$ cat src/rtl/font_pkg.sv
// Shared types and constants for the glyph streamer and its ROM.
package font_pkg;
  localparam int GLYPH_W = 8;
  localparam int GLYPH_H = 8;

  typedef enum logic [1:0] {IDLE, FETCH, LOAD, STREAM} state_t;

  localparam logic [6:0] CODE_BLANK = 7'h00;
  localparam logic [6:0] CODE_G     = 7'h47;
endpackage

$ cat src/rtl/glyph_rom.sv
// 8x8 glyph bitmap ROM, one row per address, registered output (1-cycle latency).
// Bit 7 of each row is the leftmost pixel; unpopulated codes read as zero.
module glyph_rom
  import font_pkg::*;
#(
  parameter int CODE_W = 7
) (
  input  logic              clk,
  input  logic [CODE_W+2:0] addr,
  output logic [7:0]        row_bits
);
  logic [CODE_W-1:0] code;
  logic [2:0]        row;

  assign code = addr[CODE_W+2:3];
  assign row  = addr[2:0];

  // registered table lookup; anything not listed is blank
  always_ff @(posedge clk) begin
    row_bits <= 8'h00;
    if (code == CODE_W'(CODE_G)) begin
      case (row)
        3'd0:    row_bits <= 8'h3C;
        3'd1:    row_bits <= 8'h60;
        3'd2:    row_bits <= 8'hC0;
        3'd3:    row_bits <= 8'hCE;
        3'd4:    row_bits <= 8'hC6;
        3'd5:    row_bits <= 8'h66;
        3'd6:    row_bits <= 8'h3E;
        default: row_bits <= 8'h00;
      endcase
    end
  end
endmodule

$ cat src/rtl/font_glyph_streamer.sv
// Streams an 8x8 glyph scaled by SCALE in both axes, raster order, over valid/ready.
// Each bitmap row is fetched once and replayed SCALE times; only row changes bubble.
module font_glyph_streamer
  import font_pkg::*;
#(
  parameter int SCALE  = 5,
  parameter int CODE_W = 7
) (
  input  logic              clk,
  input  logic              rst_n,
  input  logic              req_valid,
  output logic              req_ready,
  input  logic [CODE_W-1:0] req_code,
  input  logic              req_invert,
  output logic              pix_valid,
  input  logic              pix_ready,
  output logic              pix_on,
  output logic              pix_eol,
  output logic              pix_last
);
  localparam int             SW      = (SCALE > 1) ? $clog2(SCALE) : 1;
  localparam logic [SW-1:0]  SUB_MAX = SW'(SCALE - 1);
  localparam logic [2:0]     COL_MAX = 3'(GLYPH_W - 1);
  localparam logic [2:0]     ROW_MAX = 3'(GLYPH_H - 1);

  state_t            state, state_nx;
  logic [CODE_W-1:0] code;
  logic              invert;
  logic [7:0]        row_buf;
  logic [7:0]        row_bits;
  logic [SW-1:0]     sub_x, sub_y;
  logic [2:0]        col, row;
  logic              fire, line_end, row_done;

  glyph_rom #(.CODE_W(CODE_W)) u_rom (
    .clk      (clk),
    .addr     ({code, row}),
    .row_bits (row_bits)
  );

  assign req_ready = (state == IDLE);
  assign pix_valid = (state == STREAM);
  assign fire      = pix_valid & pix_ready;
  assign line_end  = (col == COL_MAX) && (sub_x == SUB_MAX);
  assign row_done  = line_end && (sub_y == SUB_MAX);
  assign pix_eol   = pix_valid & line_end;
  assign pix_last  = pix_eol & (row == ROW_MAX) & (sub_y == SUB_MAX);
  assign pix_on    = pix_valid & (row_buf[3'd7 - col] ^ invert);

  // state register
  always_ff @(posedge clk) begin
    if (!rst_n) state <= IDLE;
    else        state <= state_nx;
  end

  // next state: a row needs a refetch only after its last replayed line
  always_comb begin
    state_nx = state;
    case (state)
      IDLE:    if (req_valid) state_nx = FETCH;
      FETCH:   state_nx = LOAD;
      LOAD:    state_nx = STREAM;
      STREAM:  if (fire && row_done) state_nx = (row == ROW_MAX) ? IDLE : FETCH;
      default: state_nx = IDLE;
    endcase
  end

  // request latch, row buffer and raster counters
  always_ff @(posedge clk) begin
    if (!rst_n) begin
      code    <= '0;
      invert  <= 1'b0;
      row_buf <= 8'h00;
      sub_x   <= '0;
      sub_y   <= '0;
      col     <= 3'd0;
      row     <= 3'd0;
    end else begin
      case (state)
        IDLE: if (req_valid) begin
          code   <= req_code;
          invert <= req_invert;
          sub_x  <= '0;
          sub_y  <= '0;
          col    <= 3'd0;
          row    <= 3'd0;
        end
        LOAD: row_buf <= row_bits;
        STREAM: if (fire) begin
          if (sub_x == SUB_MAX) begin
            sub_x <= '0;
            if (col == COL_MAX) begin
              col <= 3'd0;
              if (sub_y == SUB_MAX) begin
                sub_y <= '0;
                if (row != ROW_MAX) row <= row + 3'd1;
              end else begin
                sub_y <= sub_y + 1'b1;
              end
            end else begin
              col <= col + 3'd1;
            end
          end else begin
            sub_x <= sub_x + 1'b1;
          end
        end
        default: ;
      endcase
    end
  end
endmodule

$ cat config.mk
export PLATFORM = asap7
export DESIGN_NAME = font_glyph_streamer
export DESIGN_NICKNAME = d
export VERILOG_FILES = /design/src/rtl/font_pkg.sv /design/src/rtl/glyph_rom.sv /design/src/rtl/font_glyph_streamer.sv
export SDC_FILE = /design/constraint.sdc
export NUM_CORES = 1
export LEC_CHECK = 0
export BUFFER_PORTS_ARGS = -buffer_cell BUFx4_ASAP7_75t_R
export CORE_MARGIN = 1.2
export CORE_UTILIZATION = 35
export CORNER = WC
export DETAILED_ROUTE_END_ITERATION = 12
export PLACE_DENSITY = 0.62
export SLEW_MARGIN = 20
export SYNTH_ARGS = -nofsm -noshare
export SYNTH_HDL_FRONTEND = slang
export SYNTH_SLANG_ARGS = --single-unit
$ cat constraint.sdc
# times in ps, capacitances in fF
create_clock -name clk -period 520 [get_ports clk]
set_input_delay 52 -clock clk [delete_from_list [all_inputs] [get_ports clk]]
set_output_delay 52 -clock clk [all_outputs]
set_load 1 [all_outputs]
$ cat asap7_excerpts/config.mk
# From asap7/config.mk (excerpt)
# A value set with ?= is a default, which the design's own settings replace.
export DONT_USE_CELLS          = *x1p*_ASAP7* *xp*_ASAP7*
export DONT_USE_CELLS          += SDF* ICG*
export IO_PLACER_H             ?= M4
export IO_PLACER_V             ?= M5
export PLACE_DENSITY ?= 0.60
export MIN_ROUTING_LAYER       ?= M2
export MIN_CLK_ROUTING_LAYER   ?= M4
export MAX_ROUTING_LAYER       ?= M7
$ cat asap7_excerpts/tech.lef
# From asap7/lef/asap7_tech_1x_201209.lef (excerpt)
LAYER M2
  TYPE ROUTING ;
  DIRECTION HORIZONTAL ;
  WIDTH 0.018 ;
  PITCH 0.045 0.036 ;
END M2
LAYER M3
  TYPE ROUTING ;
  DIRECTION VERTICAL ;
  PITCH 0.036 ;
  WIDTH 0.018 ;
END M3
LAYER M4
  TYPE ROUTING ;
  DIRECTION HORIZONTAL ;
  PITCH 0.048 ;
  WIDTH 0.024 ;
END M4
LAYER M5
  TYPE ROUTING ;
  DIRECTION VERTICAL ;
  PITCH 0.048 ;
  WIDTH 0.024 ;
END M5
LAYER M6
  TYPE ROUTING ;
  DIRECTION HORIZONTAL ;
  PITCH 0.064 ;
  WIDTH 0.032 ;
END M6
LAYER M7
  TYPE ROUTING ;
  DIRECTION VERTICAL ;
  PITCH 0.064 ;
  WIDTH 0.032 ;
  TYPE ROUTING ;
  DIRECTION VERTICAL ;
END M7
# From asap7/lef/asap7sc7p5t_28_R_1x_220121a.lef (excerpt)
SITE asap7sc7p5t
  CLASS CORE ;
  SIZE 0.054 BY 0.270 ;
END asap7sc7p5t
$ cat asap7_excerpts/setRC.tcl
# From asap7/setRC.tcl (excerpt)
# kohm/um and fF/um, for estimates until the routed wires are extracted.
set_layer_rc -layer M2 -resistance 4.62311E-02 -capacitance 1.84542E-01
set_layer_rc -layer M3 -resistance 3.63251E-02 -capacitance 1.53955E-01
set_layer_rc -layer M4 -resistance 2.03083E-02 -capacitance 1.89434E-01
set_layer_rc -layer M5 -resistance 1.93005E-02 -capacitance 1.71593E-01
set_layer_rc -layer M6 -resistance 1.18619E-02 -capacitance 1.76146E-01
set_layer_rc -layer M7 -resistance 1.25311E-02 -capacitance 1.47030E-01
set_wire_rc -signal -resistance 3.23151E-02 -capacitance 1.73323E-01
set_wire_rc -clock -resistance 5.13971E-02 -capacitance 1.44549E-01
$ cat asap7_excerpts/cells.lib
/* An excerpt, not the whole library; the values are those that the flow read. Cells: for some kinds
   of gate, the type with the most total area after synthesis of run 1. Some cells of the worst
   setup path after layout of run 1 are included. Some of that path's arcs have their delay table,
   with only the index points near the path's slews and loads. Of an arc's conditions, only those
   that set its delay on the path are kept. All files have the units and conditions of the first.
   Other cells, attributes and tables are omitted. */
/* asap7/lib/NLDM/asap7sc7p5t_INVBUF_RVT_SS_nldm_220122.lib.gz */
library (asap7sc7p5t_INVBUF_RVT_SS_nldm_211120) {
  delay_model : table_lookup;
  capacitive_load_unit (1,ff);
  leakage_power_unit : "1pW";
  time_unit : "1ps";
  voltage_unit : "1V";
  nom_temperature : 100;
  nom_voltage : 0.63;
  operating_conditions (PVT_0P63V_100C) {
    process : 1;
    temperature : 100;
    voltage : 0.63;
  }
  lu_table_template (delay_template_7x7_x1) {
    variable_1 : input_net_transition;
    variable_2 : total_output_net_capacitance;
  }
  cell (BUFx2_ASAP7_75t_R) {
    area : 0.0729;
    leakage_power () {
      value : 1885.9;
    }
    pin (Y) {
      direction : output;
      function : "A";
    }
    pin (A) {
      direction : input;
      capacitance : 0.5065;
      rise_capacitance : 0.5065;
      fall_capacitance : 0.506375;
    }
  }
  cell (BUFx4_ASAP7_75t_R) {
    area : 0.10206;
    pin (Y) {
      direction : output;
      function : "A";
      timing () {
        related_pin : "A";
        timing_sense : positive_unate;
        timing_type : combinational;
        cell_rise (delay_template_7x7_x1) {
          index_1 ("10, 20, 40");
          index_2 ("2.88, 5.76");
          values ( \
            "35.2431, 41.2353", \
            "38.878, 44.8562", \
            "46.5593, 52.5005" \
          );
        }
      }
    }
    pin (A) {
      direction : input;
      capacitance : 0.511385;
      rise_capacitance : 0.511385;
      fall_capacitance : 0.510635;
    }
  }
  cell (INVx1_ASAP7_75t_R) {
    area : 0.04374;
    leakage_power () {
      value : 707.158;
    }
    pin (Y) {
      direction : output;
      function : "!A";
    }
    pin (A) {
      direction : input;
      capacitance : 0.578766;
      rise_capacitance : 0.578766;
      fall_capacitance : 0.578112;
    }
  }
}
/* asap7/lib/NLDM/asap7sc7p5t_OA_RVT_SS_nldm_211120.lib.gz */
library (asap7sc7p5t_OA_RVT_SS_nldm_211120) {
  lu_table_template (delay_template_7x7_x1) {
    variable_1 : input_net_transition;
    variable_2 : total_output_net_capacitance;
  }
  cell (OA211x2_ASAP7_75t_R) {
    area : 0.11664;
    leakage_power () {
      value : 2244.72;
    }
    pin (Y) {
      direction : output;
      function : "(A1 * B * C) + (A2 * B * C)";
      timing () {
        related_pin : "B";
        timing_sense : positive_unate;
        timing_type : combinational;
        when : "(A1 * A2 * C)";
        cell_fall (delay_template_7x7_x1) {
          index_1 ("5, 10, 20, 40");
          index_2 ("1.44, 2.88");
          values ( \
            "52.6754, 58.8834", \
            "54.3689, 60.5942", \
            "57.5715, 63.7942", \
            "64.5959, 70.8144" \
          );
        }
      }
    }
    pin (A1) {
      direction : input;
      capacitance : 0.452518;
      rise_capacitance : 0.450054;
      fall_capacitance : 0.452518;
    }
    pin (A2) {
      direction : input;
      capacitance : 0.481403;
      rise_capacitance : 0.481403;
      fall_capacitance : 0.480953;
    }
    pin (B) {
      direction : input;
      capacitance : 0.364942;
      rise_capacitance : 0.364942;
      fall_capacitance : 0.359935;
    }
    pin (C) {
      direction : input;
      capacitance : 0.375156;
      rise_capacitance : 0.375156;
      fall_capacitance : 0.368269;
    }
  }
}
/* asap7/lib/NLDM/asap7sc7p5t_SEQ_RVT_SS_nldm_220123.lib */
library (asap7sc7p5t_SEQ_RVT_SS_nldm_220123) {
  lu_table_template (delay_template_7x7) {
    variable_1 : input_net_transition;
    variable_2 : total_output_net_capacitance;
  }
  cell (DFFHQNx1_ASAP7_75t_R) {
    area : 0.2916;
    leakage_power () {
      value : 3148.24;
    }
    pin (QN) {
      direction : output;
      function : "IQN";
      timing () {
        related_pin : "CLK";
        timing_sense : non_unate;
        timing_type : rising_edge;
        cell_rise (delay_template_7x7) {
          index_1 ("40, 80");
          index_2 ("1.44, 2.88");
          values ( \
            "88.81, 101.323", \
            "99.1698, 111.686" \
          );
        }
      }
    }
    pin (CLK) {
      direction : input;
      capacitance : 0.446638;
      rise_capacitance : 0.446567;
      fall_capacitance : 0.446638;
    }
    pin (D) {
      direction : input;
      capacitance : 0.524726;
      rise_capacitance : 0.524726;
      fall_capacitance : 0.518657;
    }
    ff (IQN,IQNN) {
      clocked_on : "CLK";
      next_state : "!D";
    }
  }
}
/* asap7/lib/NLDM/asap7sc7p5t_SIMPLE_RVT_SS_nldm_211120.lib.gz */
library (asap7sc7p5t_SIMPLE_RVT_SS_nldm_211120) {
  lu_table_template (delay_template_7x7_x1) {
    variable_1 : input_net_transition;
    variable_2 : total_output_net_capacitance;
  }
  cell (NAND2x1_ASAP7_75t_R) {
    area : 0.08748;
    leakage_power () {
      value : 1019.9;
    }
    pin (Y) {
      direction : output;
      function : "(!A) + (!B)";
      timing () {
        related_pin : "B";
        timing_sense : negative_unate;
        timing_type : combinational;
        cell_rise (delay_template_7x7_x1) {
          index_1 ("20, 40, 80");
          index_2 ("0.72, 1.44");
          values ( \
            "17.548, 22.3197", \
            "23.1055, 29.3877", \
            "30.7731, 39.3122" \
          );
        }
      }
    }
    pin (A) {
      direction : input;
      capacitance : 0.924899;
      rise_capacitance : 0.924899;
      fall_capacitance : 0.89242;
    }
    pin (B) {
      direction : input;
      capacitance : 0.924444;
      rise_capacitance : 0.924352;
      fall_capacitance : 0.924444;
    }
  }
}
=== Cells and area after synthesis of run 1, for the excerpt's cell types ===
{| class="wikitable"
|+ Instances and area
! cell !! number !! area of all instances (um^2)
|-
| DFFHQNx1 || 36 || 10.498
|-
| OA211x2 || 22 || 2.566
|-
| BUFx2 || 28 || 2.041
|-
| NAND2x1 || 21 || 1.837
|-
| INVx1 || 25 || 1.094
|-
| types not in the excerpt (23) || 100 || 10.541
|-
| total || 232 || 28.577
|}

=== Slew, load and delay along the final worst setup path of run 1 ===
With extracted wires. A load is pins plus wire; the timer also models wire resistance, so a delay can differ from the table's value at that load.

* Path type: register to output
* Launch clock arrival: 78.6 ps

{| class="wikitable"
|+ Arc by arc
! cell !! arc !! edge in and out !! wire delay to the input (ps) !! input slew (ps) !! fanout !! load capacitance (fF) !! arc delay (ps) !! output arrival (ps)
|-
| DFFHQNx1 || CLK->QN || rise->rise || 0.0 || 55.3 || 4 || 2.47 || 101.6 || 180.3
|-
| BUFx3 || A->Y || rise->rise || 0.1 || 53.7 || 4 || 2.70 || 40.4 || 220.8
|-
| NAND2x1 || A->Y || rise->fall || 0.3 || 20.5 || 1 || 0.44 || 13.5 || 234.6
|-
| OA211x2 || B->Y || fall->fall || 0.0 || 17.8 || 1 || 0.59 || 53.2 || 287.8
|-
| OA21x2 || A1->Y || fall->fall || 0.0 || 19.9 || 2 || 1.61 || 40.4 || 328.3
|-
| OR4x1 || D->Y || fall->fall || 0.1 || 18.6 || 1 || 1.10 || 62.8 || 391.2
|-
| NAND2x1 || B->Y || fall->rise || 0.1 || 26.5 || 1 || 0.66 || 18.9 || 410.2
|-
| BUFx4 || A->Y || rise->rise || 0.1 || 20.7 || 1 || 1.24 || 35.7 || 446.0
|}

* Arrival: 446.1 ps
* Required time: 468.0 ps
* Slack: 21.9 ps

==> results of run 1 <==
## logic make-up (layout without fill, tap and decap cells)
logic type	count (synthesis)	count (layout)	synth area share
AOI/OAI and AO/OA	53	53	0.209
xor gates and xnor gates	6	6	0.0337
buffers and inverters	61	59	0.139
DFF	36	36	0.367
and+or+nand+nor	76	76	0.251
## layout make-up
class	instances	area [sq um]	area share
Clock buffer	7	0.773	0.0251
Clock inverter	1	0.102	0.00331
Tap cell	64	1.87	0.0605
Timing Repair Buffer	25	2.32	0.0752
Sequential cell	36	10.5	0.341
Inverter	26	1.15	0.0374
Multi-Input combinational cell	135	14.1	0.458
## metal layers
layer  GRT usage  part of all wire  up-vias  wire length, um
M1             -                 -      761                -
M2        0.0994              0.43      924              192
M3        0.0775              0.46       87              204
M4        0.0170             0.077       11               34
M5        0.0130             0.027        0               12
M6             0                 0        0                0
M7             0                 0        -                0
## synthesized netlist by cell type
library cell	n
OR2x2	3
AND4x1	5
INVx1	25
OR3x2	1
OR4x1	4
BUFx6f	3
BUFx2	28
AO21x1	6
OAI21x1	4
NAND2x1	21
AO32x1	2
AND2x2	7
XNOR2x2	5
XOR2x2	1
AO22x1	1
NAND3x2	1
NOR3x1	1
NOR2x1	8
OA31x2	1
OR5x1	3
BUFx3	4
DFFHQNx1	36
OA21x2	10
AOI21x1	7
INVx2	1
OR3x1	10
AND3x1	12
OA211x2	22
## what timing repair did
item                                    CTS  global route
resized for setup                         0             4
endpoints found under the setup margin    1             2
hold buffers                              0             0
pin swaps                                 0             1
setup buffers                             1             3
## final timing paths
check	from	depth (start not counted)	endpoint	slack, ps
worst min register to register	col[2]	2	col[2]	107
worst max register to register	state[0]	5	sub_y[2]	92
worst max-delay path	col[1]	7	pix_on	22
worst min-delay path	req_code[3]	2	code[3]	25
## stage by stage
stage	setup WS [ps]	power (mW)	hold slack (ps)	cells	utilization
after floorplan	111	0.0924	66.3	232	-
after global placement	92.9	0.0927	114	282	0.382
after detailed placement	87.8	0.0927	112	282	0.382
after CTS	4.83	0.135	22.4	291	0.395
after global routing	2.26	0.138	16.4	294	0.398
final	21.9	0.134	24.9	294	0.398
## registers in the layout (all words and copies together), names as in the netlist
| register | cells |
|---|---|
| col | 3 |
| invert | 1 |
| row_buf | 7 |
| code | 7 |
| state | 2 |
| row | 3 |
| sub_x | 3 |
| u_rom.row_bits | 7 |
| sub_y | 3 |
## power groups by stage
stage	clock network, mW	registers, mW	logic, mW
floorplan	0	0.0731	0.0193
global placement	0	0.0740	0.0187
detailed placement	0	0.0740	0.0187
CTS	0.0450	0.0712	0.0188
global route	0.0469	0.0713	0.0202
finish	0.0442	0.0710	0.0191
## critical path, cell delays in order, from the launching register on
cell,delay (ps)
DFFHQNx1,102
BUFx3,40
NAND2x1,13
OA211x2,53
OA21x2,40
OR4x1,63
NAND2x1,19
BUFx4,36
==> flow_metrics.py, run 1 <==
metrics = {
    "status": {
        "outcome": "finished clean",
    },
    "global_route": {
        "grtUsageTotal": 0.0423,
        "grt_start_max_net_pins": 32,
        "grt_overflow": 0,
        "first_global_vias": 1672,
        "grt_pass1_wl_um": 750,
    },
    "floorplanning": {
        "dieArea_sq_um": 131,
        "initial_utilization": 0.369,
        "coreArea_sq_um": 77.4,
        "die_x_um": 11.4,
        "row_count": 32,
        "die_h_um": 11.4,
        "pin_count": 17,
    },
    "power_and_ir_drop": {
        "netSwitchingFraction": 0.255,
        "switching_power_uw": 34.3,
        "leakagePower_nw": 384,
        "power_density_nw_per_um2": 4360,
        "power_frac_seq": 0.529,
        "p_clk_frac": 0.329,
        "p_comb_frac": 0.142,
        "p_int_uw": 99.7,
        "ir_drop_mv": 1.08,
    },
    "clocking": {
        "cts_tree": "done",
        "cts.htree.levels": 2,
        "clk_transition_reported_paths_ps": 55,
        "clockBufferDepth": 2,
        "cts_buffers": 5,
        "worstSkewPairLatency_ps": 79,
        "root_buffer": "BUFx2",
        "clock-sinks": 36,
    },
    "final_layout": {
        "nNetsFinal": 241,
        "antenna_cells": 0,
        "drive_above_1_share": 0.378,
        "final_common_cell": "DFFHQNx1",
        "layout_common_cells": "DFFHQNx1 (35), INVx1 (25), OA211x2 (22)",
        "area.growth.synth_to_final_pct": 7.91,
        "final_area_sq_um": 30.8,
        "fillCellCount": 410,
    },
    "logic_synthesis": {
        "yosys.cell_types.count": 28,
        "yosysTopAreaCellShare": 0.367,
        "ys_seq_area_frac": 0.367,
        "synth_area_leaders": "DFFHQNx1 (37%), OA211x2 (9.0%), BUFx2 (7.1%)",
        "syn_area_sq_um": 28.6,
        "syn_area_per_cell_sq_um": 0.123,
        "syn_inst": 232,
        "ys_seq_elements": 36,
        "yosysTopAreaCell": "DFFHQNx1",
        "synthesis.nets": 244,
        "yosys_warnings": 1,
    },
    "sta": {
        "slew-limit-headroom": 0.571,
        "hold_violations": 0,
        "drv_slew": 0,
        "setup_tns_ps": 0,
        "max_freq_mhz": 2010,
        "fin_crit_ps": 498,
        "rsz0062_at_grt": "false",
        "setup_viol": 0,
        "worstMarginPinSlew_ps": 137,
        "clock_skew_ps": 6.86,
        "finalCritPeriodShare": 0.958,
    },
    "placed_design": {
        "place.gp.congestion": 0.533,
        "port_buffers": 16,
        "hpwl_um": 315,
        "postPlaceCellArea_sq_um": 29.6,
    },
    "critical_path": {
        "worstPathRequired_ps": 468,
        "critPathArrivalTime_ps": 446,
        "cp-start-kind": "register",
        "path_class": "register to primary output",
        "critPathCaptureType": "primary output",
        "cp_max_fo": 4,
    },
    "worst_hold_path": {
        "hold_path_class": "input pin to register",
    },
    "detailed_routing": {
        "routed_via_density": 6.06,
        "drtIter0Drc": 60,
        "firstDrtPassIters": 2,
        "vias": 1783,
        "post_drt_wl_per_cell_um": 1.51,
        "wirelength_um": 444,
        "drc": 0,
        "ant_nets": 0,
    },
    "run": {
        "drv_cap": 0,
    },
}
Power figures use the tool's default switching activity.
==> inputs of run 2 (changes only) <==
--- a/config.mk
+++ b/config.mk
@@ -10,6 +10,7 @@
 export CORE_UTILIZATION = 35
 export CORNER = WC
 export DETAILED_ROUTE_END_ITERATION = 12
+export HOLD_SLACK_MARGIN = 12.0
 export PLACE_DENSITY = 0.62
 export SLEW_MARGIN = 20
 export SYNTH_ARGS = -nofsm -noshare
==> constraint.sdc (replaced) <==
# times in ps, capacitances in fF
create_clock -name clk -period 520 [get_ports clk]
set_input_delay 104 -clock clk [delete_from_list [all_inputs] [get_ports clk]]
set_output_delay 104 -clock clk [all_outputs]
set_load 1 [all_outputs]
==> flow_metrics.py, run 2 (synthesis results as in run 1) <==
metrics = {
    "status": {
        "outcome": "finished with violations",
        "violations": "negative setup slack",
    },
    "placed_design": {
        "hpwl_um": 313,
        "place.gp.congestion": 0.523,
        "port_buffers": 16,
    },
    "final_layout": {
        "area.growth.synth_to_final_pct": 10.5,
        "drive_above_1_share": 0.392,
        "top_regs": "code (7), row_buf (7), u_rom.row_bits (7)",
        "nNetsFinal": 248,
        "layout_common_cells": "DFFHQNx1 (35), INVx1 (25), OA211x2 (22)",
        "fillCellCount": 394,
        "antenna_cells": 0,
        "final_common_cell": "DFFHQNx1",
    },
    "detailed_routing": {
        "wl_m2_um": 201,
        "routed_via_density": 5.94,
        "ant_nets": 0,
        "wl_m3_um": 208,
        "drtIter0Drc": 73,
        "wirelength_um": 447,
        "post_drt_wl_per_cell_um": 1.49,
        "wl_m4_um": 27,
        "firstDrtPassIters": 2,
        "vias": 1788,
        "drc": 0,
    },
    "global_route": {
        "grt_pass1_wl_um": 722,
        "grt_overflow": 0,
        "grtUsageTotal": 0.0414,
        "grt_start_max_net_pins": 32,
        "first_global_vias": 1645,
    },
    "critical_path": {
        "r2r-end": "sub_y[2]",
        "cp_max_fo": 5,
        "r2r_cells": 8,
        "rrSetupSlack_ps": 53,
        "r2r-start": "col[1]",
        "path_class": "register to primary output",
        "cp-start-kind": "register",
        "critPathArrivalTime_ps": 438,
        "worstPathRequired_ps": 416,
        "critPathCaptureType": "primary output",
    },
    "sta": {
        "slew-limit-headroom": 0.579,
        "max_freq_mhz": 1840,
        "finalCritPeriodShare": 1.04,
        "drv_slew": 0,
        "worst_hold_slack_ps": 75.7,
        "clock_skew_ps": 7.08,
        "finalWorstSetupSlack_ps": -22.1,
        "setup_viol": 3,
        "worstMarginPinSlew_ps": 135,
        "rsz0062_at_grt": "true",
        "setup_tns_ps": -57.9,
        "hold_violations": 0,
        "fin_crit_ps": 542,
    },
    "clocking": {
        "cts.htree.levels": 2,
        "root_buffer": "BUFx2",
        "worstSkewPairLatency_ps": 79,
        "cts_buffers": 5,
        "clock-sinks": 36,
        "clk_transition_reported_paths_ps": 57,
        "clockBufferDepth": 2,
        "cts_tree": "done",
    },
    "floorplanning": {
        "die_h_um": 11.4,
        "dieArea_sq_um": 131,
        "die_x_um": 11.4,
        "row_count": 32,
        "coreArea_sq_um": 77.4,
        "initial_utilization": 0.369,
        "pin_count": 17,
    },
    "power_and_ir_drop": {
        "power_density_nw_per_um2": 4260,
        "leakagePower_nw": 405,
        "ir_drop_mv": 1.02,
    },
    "worst_hold_path": {
        "hold_end": "invert",
        "worstHoldStart": "req_invert",
        "hold_path_class": "input pin to register",
        "hold_path_depth": 2,
    },
    "run": {
        "drv_cap": 0,
    },
}
-- run 2: cell count changes in the layout (fill, tap and decap cells not counted), moves of 2 or more --
cell,change
BUFx2,+5
BUFx4,-2
BUFx4f,+2
BUFx6f,+3
-- run 2: worst max-delay path by stage --
stage	from	to	slack, ps	depth (start not counted)
3_5_place_dp	col[1]	pix_on	58	6
5_1_grt	col[0]	pix_on	-37	6
6_report	col[1]	pix_last	-22	7
2_1_floorplan	state[0]	pix_on	82	8
3_3_place_gp	col[0]	pix_on	62	5
4_1_cts	col[0]	pix_on	-25	5
-- run 2: metal layers --
layer	up-vias	share of wire	global-route usage
M1	774	-	-
M2	953	0.45	0.0955
M3	51	0.47	0.0766
M4	10	0.060	0.0182
M5	0	0.022	0.0117
M6	0	0	0
M7	-	0	0
-- run 2: critical path, stage by stage (launching register included) --
cell      delay (ps)
DFFHQNx1         102
BUFx6f            39
OR3x1             42
OR3x1             53
OR2x2             41
INVx1             13
AND3x1            40
BUFx4f            28
-- run 2: power breakdown --
part	switching, mW	internal (mW)	total, mW	leakage (nW)
registers	0.00211	0.0684	0.0706	94.9
logic	0.00948	0.0101	0.0199	295
clock network	0.0227	0.0214	0.0441	15.0
-- run 2: layout make-up --
class | instances | area, sq um | area share
Sequential cell | 36 | 10.5 | 0.333
Timing Repair Buffer | 32 | 3.06 | 0.0970
Tap cell | 64 | 1.87 | 0.0591
Clock buffer | 7 | 0.773 | 0.0245
Clock inverter | 1 | 0.102 | 0.00323
Multi-Input combinational cell | 135 | 14.1 | 0.447
Inverter | 26 | 1.15 | 0.0365
-- run 2: through the flow --
| step | std cells | util | worst slack (ps) | power (mW) | cell area, sq um |
|---|---|---|---|---|---|
| after CTS | 295 | 0.400 | -25.5 | 0.135 | 31.0 |
| after global placement | 283 | 0.383 | 61.6 | 0.0928 | 29.7 |
| after floorplan | 232 | - | 82.4 | 0.0924 | 28.6 |
| after global routing | 301 | 0.408 | -36.6 | 0.139 | 31.6 |
| final | 301 | 0.408 | -22.1 | 0.135 | 31.6 |
| after detailed placement | 283 | 0.383 | 58.1 | 0.0929 | 29.7 |
-- run 2: what timing repair did --
action | CTS | global route
resized for setup | 3 | 5
hold buffers | 0 | 0
hold endpoints to repair | 0 | 0
setup buffers | 4 | 6
pin swaps | 2 | 9
endpoints found under the setup margin | 3 | 3
cloned | 0 | 0
==> inputs of run 3 (changes only) <==
--- a/config.mk
+++ b/config.mk
@@ -10,6 +10,7 @@
 export CORE_UTILIZATION = 35
 export CORNER = WC
 export DETAILED_ROUTE_END_ITERATION = 12
+export GPL_TIMING_DRIVEN = 0
 export HOLD_SLACK_MARGIN = 12.0
 export PLACE_DENSITY = 0.62
 export SLEW_MARGIN = 20
==> flow_metrics.py, run 3 (synthesis results as in run 1) <==
metrics = {
    "floorplanning": {
        "row_count": 32,
        "pin_count": 17,
        "initial_utilization": 0.369,
        "die_x_um": 11.4,
        "dieArea_sq_um": 131,
        "die_h_um": 11.4,
        "coreArea_sq_um": 77.4,
    },
    "critical_path": {
        "critPathArrivalTime_ps": 440,
        "crit_top_cell": "NAND2x1",
        "crit_buf_inv": 3,
        "crit_slowest_cell": "DFFHQNx1",
        "rrSetupSlack_ps": 84,
        "r2r-end": "col[1]",
        "worstPathRequired_ps": 416,
        "path_delay_family": "simple AND/OR/NAND/NOR gates",
        "crit_path_max_incr_delay_ps": 89,
        "critPathCaptureType": "primary output",
        "cp-start-kind": "register",
        "cp_max_fo": 5,
        "r2r_cells": 8,
        "r2r-start": "state[0]",
        "cp_num_cells": 8,
        "path_class": "register to primary output",
        "worstPathCellList": "BUFx6f -> BUFx2 -> NAND2x1 -> OA211x2 -> OA21x2 -> OR4x1 -> NAND2x1 -> BUFx4f",
    },
    "final_layout": {
        "final_cells": 327,
        "layout_common_cells": "BUFx2 (39), DFFHQNx1 (36), INVx1 (25)",
        "antenna_cells": 0,
        "final_common_cell": "BUFx2",
        "utilization": 0.433,
        "drive_above_1_share": 0.449,
        "nNetsFinal": 274,
        "area.growth.synth_to_final_pct": 17.2,
        "top_regs": "code (7), row_buf (7), u_rom.row_bits (7)",
    },
    "status": {
        "outcome": "finished with violations",
        "violations": "negative setup slack",
    },
    "detailed_routing": {
        "routed_via_density": 6.06,
        "firstDrtPassIters": 4,
        "drc": 0,
        "drtIter0Drc": 80,
        "wirelength_um": 490,
        "post_drt_wl_per_cell_um": 1.50,
        "vias": 1982,
        "ant_nets": 0,
    },
    "sta": {
        "setup_viol": 2,
        "hold_violations": 0,
        "finalCritPeriodShare": 1.05,
        "finalWorstSetupSlack_ps": -23.8,
        "setup_tns_ps": -32.6,
        "drv_slew": 0,
        "clock_skew_ps": 7.53,
        "rsz0062_at_grt": "true",
        "max_freq_mhz": 1840,
        "worstMarginPinSlew_ps": 92.5,
        "fin_crit_ps": 544,
        "slew-limit-headroom": 0.711,
        "worst_hold_slack_ps": 75.2,
    },
    "worst_hold_path": {
        "worstHoldStart": "rst_n",
        "hold_end": "sub_y[2]",
        "hold_path_class": "input pin to register",
        "hold_path_depth": 3,
    },
    "clocking": {
        "cts.htree.levels": 2,
        "clockBufferDepth": 2,
        "root_buffer": "BUFx2",
        "clk_transition_reported_paths_ps": 51,
        "cts_tree": "done",
        "worstSkewPairLatency_ps": 78,
        "cts_buffers": 5,
        "clock-sinks": 36,
    },
    "global_route": {
        "grt_start_max_net_pins": 17,
        "first_global_vias": 1798,
        "grt_overflow": 0,
        "grt_pass1_wl_um": 831,
        "grtUsageTotal": 0.0471,
    },
    "placed_design": {
        "port_buffers": 16,
        "place.gp.congestion": 0.520,
        "dp.cells": 312,
        "hpwl_um": 353,
    },
    "power_and_ir_drop": {
        "leakagePower_nw": 450,
        "p_comb_frac": 0.182,
        "power_density_nw_per_um2": 3950,
        "ir_drop_mv": 1.12,
        "netSwitchingFraction": 0.258,
        "p_int_uw": 97.6,
        "p_clk_frac": 0.284,
        "switching_power_uw": 34.1,
        "power_frac_seq": 0.534,
    },
    "run": {
        "drv_cap": 0,
    },
}
-- run 3: cell types whose count changed in the layout (fill, tap and decap cells not counted), sizes merged --
cell  delta
BUF     +26
-- run 3: worst max-delay path by stage --
stage / start / endpoint / slack, ps
2_1_floorplan: state[0] / pix_on / 82
3_3_place_gp: state[0] / pix_on / 22
3_5_place_dp: state[0] / pix_on / 20
4_1_cts: col[0] / pix_last / -26
5_1_grt: col[0] / pix_on / -41
6_report: col[0] / pix_on / -24
-- run 3: per-stage QoR --
step           worst slack [ps]  power, mW  cell area, sq um
3_5_place_dp               20.0     0.0972              32.1
2_1_floorplan              82.4     0.0924              28.6
6_report                  -23.8      0.132              33.5
5_1_grt                   -40.6      0.137              33.5
4_1_cts                   -26.2      0.133              33.6
3_3_place_gp               22.0     0.0971              32.1
-- run 3: power groups by stage --
stage | Combinational (mW) | Sequential [mW] | Clock (mW)
2_1_floorplan | 0.0193 | 0.0731 | 0
3_3_place_gp | 0.0237 | 0.0734 | 0
3_5_place_dp | 0.0238 | 0.0734 | 0
4_1_cts | 0.0241 | 0.0706 | 0.0383
5_1_grt | 0.0255 | 0.0709 | 0.0402
6_report | 0.0241 | 0.0706 | 0.0376
-- run 3: cell type report --
| class | count | area, sq um |
|---|---|---|
| Fill cell | 400 | 43.9 |
| Multi-Input combinational cell | 135 | 14.1 |
| Sequential cell | 36 | 10.5 |
| Buffer | 33 | 2.61 |
| Timing Repair Buffer | 25 | 2.54 |
| Tap cell | 64 | 1.87 |
| Inverter | 26 | 1.18 |
| Clock buffer | 7 | 0.642 |
| Clock inverter | 1 | 0.0729 |
-- run 3: routing by layer --
metal  GRT usage  vias up  routed length (um)
M5       0.00988        0                   8
M7             0        -                   0
M2         0.113     1062                 213
M4        0.0173       11                  36
M3        0.0888       83                 232
M1             -      826                   -
M6             0        0                   0
-- run 3: worst register-to-register path, delay by kind of cell, from the launching register on --
kind	cells	stage delay, ps
and+or+nand+nor	3	127
AOI/OAI and AO/OA	1	41
xor gates and xnor gates	1	47
buffers and inverters	3	117
DFF	1	83
-- run 3: what timing repair did --
action,CTS,global route
pin swaps,6,1
hold buffers,0,0
setup endpoints to repair,3,3
setup buffers,9,0
resized for setup,3,3
